<file path="src/rtl/ula_serial_ctrl.sv">
// Bit-serial sequencer driving one external 1-bit ULA slice, LSB first, with carry recirculation.
// Optional: define ULA_BACK2BACK_EN to accept a new START during the FIN cycle.
module ula_serial_ctrl #(
    parameter int WIDTH = 8
) (
    input  logic             CLK,
    input  logic             RST,
    input  logic             START,
    input  logic [WIDTH-1:0] OPA,
    input  logic [WIDTH-1:0] OPB,
    input  logic [3:0]       ALUOP,
    output logic             SL_A,
    output logic             SL_B,
    output logic             SL_AIN,
    output logic             SL_BIN,
    output logic             SL_CIN,
    output logic             SL_LESS,
    output logic [1:0]       SL_OP,
    input  logic             SL_RESULT,
    input  logic             SL_COUT,
    output logic             BUSY,
    output logic             DONE,
    output logic [WIDTH-1:0] RESULT,
    output logic             ZERO,
    output logic             OVERFLOW
);
    localparam int CW = $clog2(WIDTH);

`ifdef ULA_BACK2BACK_EN
    localparam bit B2B = 1'b1;
`else
    localparam bit B2B = 1'b0;
`endif

    typedef enum logic [1:0] {IDLE, SHIFT, FIXUP, FIN} state_t;

    state_t           state;
    logic [CW-1:0]    cnt;
    logic [WIDTH-1:0] a_sh;
    logic [WIDTH-1:0] b_sh;
    logic [1:0]       op_q;
    logic             busy_q;
    logic             accept;
    logic             last;
    logic             carry_x;
    logic [WIDTH-1:0] res_nxt;

    assign accept  = START && (state == IDLE || (B2B && state == FIN));
    assign last    = (cnt == CW'(WIDTH - 1));
    assign carry_x = SL_CIN ^ SL_COUT;
    assign res_nxt = {SL_RESULT, RESULT[WIDTH-1:1]};
    // A back-to-back accept in FIN overlaps BUSY with the DONE pulse.
    assign BUSY    = busy_q | (B2B && state == FIN && START);

    always_ff @(posedge CLK) begin
        if (RST) begin
            state    <= IDLE;
            cnt      <= '0;
            a_sh     <= '0;
            b_sh     <= '0;
            op_q     <= '0;
            busy_q   <= 1'b0;
            DONE     <= 1'b0;
            RESULT   <= '0;
            ZERO     <= 1'b0;
            OVERFLOW <= 1'b0;
            SL_A     <= 1'b0;
            SL_B     <= 1'b0;
            SL_AIN   <= 1'b0;
            SL_BIN   <= 1'b0;
            SL_CIN   <= 1'b0;
            SL_LESS  <= 1'b0;
            SL_OP    <= 2'b00;
        end else if (accept) begin
            // Bit 0 is presented on the slice in the first SHIFT cycle.
            state    <= SHIFT;
            cnt      <= '0;
            a_sh     <= OPA >> 1;
            b_sh     <= OPB >> 1;
            op_q     <= ALUOP[1:0];
            busy_q   <= 1'b1;
            DONE     <= 1'b0;
            ZERO     <= 1'b0;
            OVERFLOW <= 1'b0;
            SL_A     <= OPA[0];
            SL_B     <= OPB[0];
            SL_AIN   <= ALUOP[3];
            SL_BIN   <= ALUOP[2];
            SL_CIN   <= ALUOP[2];
            SL_LESS  <= 1'b0;
            SL_OP    <= (ALUOP[1:0] == 2'b11) ? 2'b10 : ALUOP[1:0];
        end else begin
            case (state)
                IDLE: ;
                SHIFT: begin
                    RESULT <= res_nxt;
                    SL_CIN <= SL_COUT;
                    SL_A   <= a_sh[0];
                    SL_B   <= b_sh[0];
                    a_sh   <= a_sh >> 1;
                    b_sh   <= b_sh >> 1;
                    cnt    <= cnt + 1'b1;
                    if (last) begin
                        OVERFLOW <= op_q[1] & carry_x;
                        if (op_q == 2'b11) begin
                            // SLT: re-run the slice in LESS mode with the corrected sign.
                            state   <= FIXUP;
                            SL_OP   <= 2'b11;
                            SL_LESS <= SL_RESULT ^ carry_x;
                            SL_A    <= 1'b0;
                            SL_B    <= 1'b0;
                            SL_CIN  <= 1'b0;
                        end else begin
                            state   <= FIN;
                            DONE    <= 1'b1;
                            busy_q  <= 1'b0;
                            ZERO    <= (res_nxt == '0);
                            SL_A    <= 1'b0;
                            SL_B    <= 1'b0;
                            SL_AIN  <= 1'b0;
                            SL_BIN  <= 1'b0;
                            SL_CIN  <= 1'b0;
                            SL_LESS <= 1'b0;
                            SL_OP   <= 2'b00;
                        end
                    end
                end
                FIXUP: begin
                    state   <= FIN;
                    RESULT  <= {{(WIDTH-1){1'b0}}, SL_RESULT};
                    DONE    <= 1'b1;
                    busy_q  <= 1'b0;
                    ZERO    <= ~SL_RESULT;
                    SL_A    <= 1'b0;
                    SL_B    <= 1'b0;
                    SL_AIN  <= 1'b0;
                    SL_BIN  <= 1'b0;
                    SL_CIN  <= 1'b0;
                    SL_LESS <= 1'b0;
                    SL_OP   <= 2'b00;
                end
                FIN: begin
                    state <= IDLE;
                    DONE  <= 1'b0;
                end
                default: state <= IDLE;
            endcase
        end
    end
endmodule

</file>
<file path="config.mk">
export PLATFORM = asap7
export DESIGN_NAME = ula_serial_ctrl
export DESIGN_NICKNAME = d
export VERILOG_FILES = /design/src/rtl/ula_serial_ctrl.sv
export SDC_FILE = /design/constraint.sdc
export NUM_CORES = 1
export LEC_CHECK = 0
export ABC_AREA = 0
export BUFFER_PORTS_ARGS = -buffer_cell BUFx4_ASAP7_75t_R
export CORE_UTILIZATION = 30
export CORNER = TC
export CTS_BUF_LIST = BUFx16f_ASAP7_75t_R
export DETAILED_ROUTE_END_ITERATION = 8
export PLACE_DENSITY = 0.48
export SKIP_CTS_REPAIR_TIMING = 1
export SLEW_MARGIN = 40
export SYNTH_ARGS = -nofsm -noshare
export SYNTH_HDL_FRONTEND = slang
export SYNTH_SLANG_ARGS = --single-unit
export TNS_END_PERCENT = 20
</file>
<file path="constraint.sdc">
# times in ps, capacitances in fF
create_clock -name CLK -period 260 [get_ports CLK]
set_input_delay 26 -clock CLK [delete_from_list [all_inputs] [get_ports CLK]]
set_output_delay 26 -clock CLK [all_outputs]
set_load 5 [all_outputs]
</file>
==> run_results.csv, run 1 <==
group,metric,value,unit
clock_network,clk_pin_slew_worst_paths,11,ps
drt,m3WireLength,278,um
die,dieWidth,12.0,um
power,p_comb_share,15.8,%
power,power.density,14000,nW/um2
clock_network,numCtsBuffers,5,
timing,grt_setup_unrepaired,"no",
worst_setup_path,start_kind,"flip-flop",
power,vdd_drop_max,0.00463,V
power,swShare,24.5,%
place,pre_cts_slack,14.4,ps
drt,routed_via_density,6.02,
die,fp-row-count,36,
final_layout,nFillCells,515,
logic_synthesis,seq_area_frac_synth,39.5,%
final_layout,multi_input_area,15.8,um2
final_layout,utilization,39.2,%
worst_setup_path,worstPathMaxFanout,23,
drt,drcViolationCount,0,
worst_setup_path,endpoint_kind,"flip-flop",
timing,finClkSkew,1.89,ps
hold_path,hp-class,"in -> reg",
power,p_int,0.404,mW
power,power_frac_clock,45.3,%
global_route,grt_pass1_vias,2093,
drt,wl_m4,39,um
logic_synthesis,synthesis.area,30.3,um2
drt,num_vias,2108,
timing,fin_setup_tns,0,ps
place,gp_congestion,0.563,
logic_synthesis,syn_nets,261,
worst_setup_path,critPathArrivalTime,272,ps
logic_synthesis,synth-seq-cells,41,
drt,ant_nets,0,
global_route,grt_pass1_wl,1000,um
drt,drt-wirelength-per-cell,1.77,um
logic_synthesis,yosys.cell_types.count,28,
final_layout,stdcell_count,350,
final_layout,antenna_cells,0,
global_route,overflow,0,
logic_synthesis,async_flop_share,0,%
clock_network,clk_latency,40,ps
logic_synthesis,yosys_warnings,1,
clock_network,clock-sinks,41,
clock_network,cts_tree,"built",
timing,max_freq,4100,MHz
clock_network,clock_path_buffers,2,
worst_setup_path,rr_worst_depth,5,
drt,drt_iter0_drc,56,
final_layout,layout-area-overhead-vs-synth,25.8,%
timing,slew_headroom,73.0,%
worst_setup_path,cp.required,288,ps
worst_setup_path,timing.critical_path.mode_cell,"AND2x2",
logic_synthesis,postSynthCellCount,236,
timing,final.min_clock_period,244,ps
hold_path,min-delay-start,"OPB[7]",
worst_setup_path,cp_slowest_cell,"AND2x2",
global_route,grt_max_degree,32,
timing,hold_viol_final,0,
worst_setup_path,cp_cell_sequence,"BUFx3 -> INVx3 -> AND2x2 -> XNOR2x2 -> AND2x2",
timing,setup_ws,16.0,ps
drt,drtPass1Iterations,4,
global_route,grt_usage,5.36,%
run,drv_cap,0,
final_layout,regArea,12.0,um2
clock_network,cts_max_level,2,
worst_setup_path,r2r-start,"state[0]$_SDFFE_PP0P_",
worst_setup_path,crit_type,"reg -> reg",
drt,drt-m2-wl,274,um
power,p_leak,35.6,nW
logic_synthesis,ys.flop_type,"DFFHQNx1",
logic_synthesis,avgSynthCellArea,0.128,um2
die,start_util,31.2,%
timing,fin_crit_sh,93.8,%
timing,tightest_slew,86.3,ps
place,io_buffers,44,
timing,setup_viol,0,
power,pwr-share-seq,39.0,%
die,core_area,97.1,um2
clock_network,cts-root-buf,"BUFx16f",
drt,wirelength,621,um
die,fp.dieH,12.0,um
timing,hold_ws,18.3,ps
worst_setup_path,slowest_delay,57,ps
hold_path,hold_depth,3,
place,dp_cells,342,
die,die_area,145,um2
timing,slew_violations,0,
power,power.switching,0.131,mW
worst_setup_path,crit_start,"state[0]$_SDFFE_PP0P_",
die,ios,45,
final_layout,drive_gt1_share,36.7,%
run_status,status,"finished, final reports clean",
final_layout,nNetsFinal,302,
place,dp_hpwl,453,um
==> critical path: cells and delay by family (launching register included) <==
family / cells / cell delay, ps
xor+xnor: 1 / 40
buf+inv: 2 / 59
flops: 1 / 52
simple gates: 2 / 76
==> area by class of cell <==
| cell class | instances | share of cell area [%] |
|---|---|---|
| Multi-Input combinational cell | 154 | 41.4 |
| Sequential cell | 41 | 31.4 |
| Timing Repair Buffer | 49 | 13.2 |
| Tap cell | 72 | 5.51 |
| Clock buffer | 6 | 5.05 |
| Inverter | 26 | 3.10 |
| Clock inverter | 2 | 0.344 |
==> layer usage <==
layer | up-vias | global-route usage (%) | share of wire (%)
M1 | 883 | - | -
M2 | 1113 | 12.6 | 44
M3 | 82 | 9.70 | 45
M4 | 30 | 1.82 | 6.3
M5 | 0 | 2.22 | 4.7
M6 | 0 | 0 | 0
M7 | - | 0 | 0
==> layout by cell type, fill, tap and decap left out <==
cell / instances
AO221x1: 1
OR2x2: 7
OR3x1: 27
XOR2x2: 2
NAND2x1: 23
INVx3: 2
NOR3x1: 1
OR4x1: 4
AO21x1: 5
BUFx4: 44
XNOR2x2: 1
DFFHQNx1: 41
OA211x2: 5
INVx2: 2
BUFx16f: 6
AOI211x1: 2
BUFx6f: 2
AO32x1: 3
NOR2x1: 6
AO22x1: 2
BUFx3: 3
AND3x1: 4
INVx1: 24
OAI21x1: 5
AOI21x1: 23
AOI221x1: 2
AND2x2: 8
AND4x1: 3
OA21x2: 20
==> state kept, by name, indices dropped and copies added (netlist names), 2 cells and up <==
signal / flops
b_sh: 7
op_q: 2
SL_OP: 2
state: 2
cnt: 3
a_sh: 7
RESULT: 8
==> per-stage QoR <==
stage	area, um2	power, mW
finish	38.1	0.535
floorplan	30.3	0.277
CTS	38.1	0.539
detailed placement	36.0	0.298
global route	38.1	0.549
global placement	36.0	0.298
==> cells in the mapped netlist (6+ instances only) <==
library cell,instances,share of area [%]
DFFHQNx1,41,39
OR3x1,27,7.8
INVx1,24,3.5
AOI21x1,23,8.9
NAND2x1,23,6.6
OA21x2,20,6.7
AND2x2,8,2.3
BUFx2,7,1.7
OR2x2,7,2.0
NOR2x1,6,1.7
==> power by group through the flow <==
stage	clock network [mW]	logic [mW]	registers (mW)
5_1_grt	0.251	0.0889	0.209
3_5_place_dp	0	0.0853	0.213
3_3_place_gp	0	0.0853	0.213
4_1_cts	0.245	0.0855	0.209
2_1_floorplan	0	0.0647	0.212
6_report	0.242	0.0844	0.208
==> path summary, 6_finish.rpt <==
path                      endpoint  slack [ps]
max reg2reg    cnt[0]$_SDFFE_PP0P_          16
min           b_sh[6]$_SDFFE_PP0P_          18
max            cnt[0]$_SDFFE_PP0P_          16
min reg2reg  SL_OP[0]$_SDFFE_PP0P_          58
==> cells by family (layout without fill, tap and decap cells) <==
group | Yosys count | in the layout | synth area share, %
and+or+nand+nor | 83 | 83 | 24.6
AOI/OAI and AO/OA | 68 | 68 | 25.9
DFF | 41 | 41 | 39.5
buffers and inverters | 41 | 83 | 8.47
xor gates and xnor gates | 3 | 3 | 1.59
Power figures use the tool's default switching activity.
==> run 2: changes to the inputs <==
==> constraint.sdc (replaced) <==
# times in ps, capacitances in fF
create_clock -name CLK -period 240 [get_ports CLK]
set_input_delay 24 -clock CLK [delete_from_list [all_inputs] [get_ports CLK]]
set_output_delay 24 -clock CLK [all_outputs]
set_load 5 [all_outputs]
==> run_results.csv, run 2 (synthesized netlist as in run 1, its figures left out) <==
group,metric,value,unit
die,start_util,31.2,%
timing,grt_setup_unrepaired,"no",
timing,slew_headroom,77.1,%
drt,drt_iter0_drc,55,
global_route,overflow,0,
drt,drcViolationCount,0,
timing,tightest_slew,73.4,ps
place,pre_cts_slack,1.13,ps
worst_setup_path,crit_type,"reg -> reg",
worst_setup_path,start_kind,"flip-flop",
worst_setup_path,r2r-start,"state[1]$_SDFFE_PP0P_",
drt,wirelength,615,um
clock_network,clock-sinks,41,
global_route,grt_pass1_wl,1000,um
timing,setup_ws,15.2,ps
worst_setup_path,crit_start,"state[1]$_SDFFE_PP0P_",
run,drv_cap,0,
final_layout,final_common_cell,"BUFx4",
timing,fin_crit_sh,93.7,%
clock_network,clk_pin_slew_worst_paths,11,ps
die,fp.dieH,12.0,um
die,fp-row-count,36,
die,die_area,145,um2
timing,setup_viol,0,
global_route,grt_pass1_vias,2120,
place,dp_cells,344,
power,p_leak,35.6,nW
final_layout,drive_gt1_share,36.9,%
clock_network,cts-root-buf,"BUFx16f",
timing,fin_setup_tns,0,ps
worst_setup_path,endpoint_kind,"flip-flop",
place,io_buffers,44,
worst_setup_path,worstPathMaxFanout,19,
final_layout,regArea,12.0,um2
final_layout,mostFrequentLayoutCells,"BUFx4, DFFHQNx1, OR3x1",
clock_network,cts_max_level,2,
power,power.density,14300,nW/um2
run_status,status,"finished, final reports clean",
final_layout,nFillCells,501,
place,gp_congestion,0.565,
die,dieWidth,12.0,um
worst_setup_path,reg2reg_to,"SL_OP[1]$_SDFFE_PP0P_",
timing,finClkSkew,3.04,ps
timing,max_freq,4450,MHz
drt,routed_via_density,6.27,
worst_setup_path,setup.worst_path.end,"SL_OP[1]$_SDFFE_PP0P_",
hold_path,hp-class,"in -> reg",
power,vdd_drop_max,0.00534,V
worst_setup_path,ff2ff_setup_slack,15,ps
final_layout,largest_reg_flops,8,
worst_setup_path,critPathArrivalTime,248,ps
global_route,grt-busiest-layer,"M2",
timing,hold_viol_final,0,
global_route,grt_usage,5.31,%
drt,drt-wirelength-per-cell,1.75,um
global_route,gr-usage-m3,9.83,%
final_layout,layout-area-overhead-vs-synth,25.9,%
worst_setup_path,rr_worst_depth,5,
clock_network,numCtsBuffers,5,
die,ios,45,
global_route,m4_usage,1.93,%
final_layout,top_regs,"RESULT x8, a_sh x7, b_sh x7",
final_layout,regMostFlops,"RESULT",
clock_network,clk_latency,41,ps
drt,num_vias,2201,
die,core_area,97.1,um2
clock_network,clock_path_buffers,2,
timing,slew_violations,0,
final_layout,antenna_cells,0,
drt,drtPass1Iterations,2,
final_layout,multi_input_area,15.8,um2
final_layout,nNetsFinal,304,
worst_setup_path,cp.required,263,ps
clock_network,cts_tree,"built",
timing,final.min_clock_period,225,ps
drt,ant_nets,0,
place,dp_hpwl,443,um
global_route,m2_usage,12.2,%
final_layout,stdcell_count,351,
global_route,grt_max_degree,33,
==> run 2: worst min-delay path by stage <==
stage                                     start                     to  depth (start not counted)
after global placement    SL_OP[0]$_SDFFE_PP0P_  SL_OP[0]$_SDFFE_PP0P_                          1
after floorplan                         SL_COUT    SL_CIN$_SDFFE_PP0P_                          2
final                                    OPA[7]   a_sh[6]$_SDFFE_PP0P_                          3
after detailed placement      SL_B$_SDFFE_PP0P_      SL_B$_SDFFE_PP0P_                          1
after global routing                     OPA[7]   a_sh[6]$_SDFFE_PP0P_                          3
after CTS                                OPA[7]   a_sh[6]$_SDFFE_PP0P_                          3
==> run 2: power breakdown <==
group / leakage [nW] / internal (mW) / switching, mW
combinational: 23.9 / 0.0455 / 0.0481
clock: 2.63 / 0.145 / 0.0795
sequential: 9.14 / 0.219 / 0.00731
==> run 2: layer usage <==
| metal | wire, um | vias up |
|---|---|---|
| M1 | - | 886 |
| M2 | 262 | 1161 |
| M3 | 272 | 121 |
| M4 | 50 | 33 |
| M5 | 29 | 0 |
| M6 | 0 | 0 |
| M7 | 0 | - |
==> run 2: final cells by class <==
class	count	area share (%)
repair buffers	51	14.0
well taps	72	5.51
clock inverters	2	0.268
inverters	26	3.10
clock buffers	5	4.21
flip-flops and latches	41	31.4
multi-input cells	154	41.5
==> run 2: worst max-delay path, stage by stage (launching register included) <==
cell	delay [ps]
DFFHQNx1	63
BUFx3	44
OR2x2	31
OAI21x1	19
AO21x1	32
AOI221x1	17
==> run 2: metrics by stage <==
stage | hold slack [ps] | total power, mW | area (um2) | utilization, %
2_1_floorplan | 32.9 | 0.300 | 30.3 | -
3_3_place_gp | 58.7 | 0.325 | 36.3 | 37.4
3_5_place_dp | 59.0 | 0.325 | 36.3 | 37.4
4_1_cts | 15.7 | 0.548 | 38.0 | 39.2
5_1_grt | 15.6 | 0.559 | 38.1 | 39.2
6_report | 15.9 | 0.545 | 38.1 | 39.2
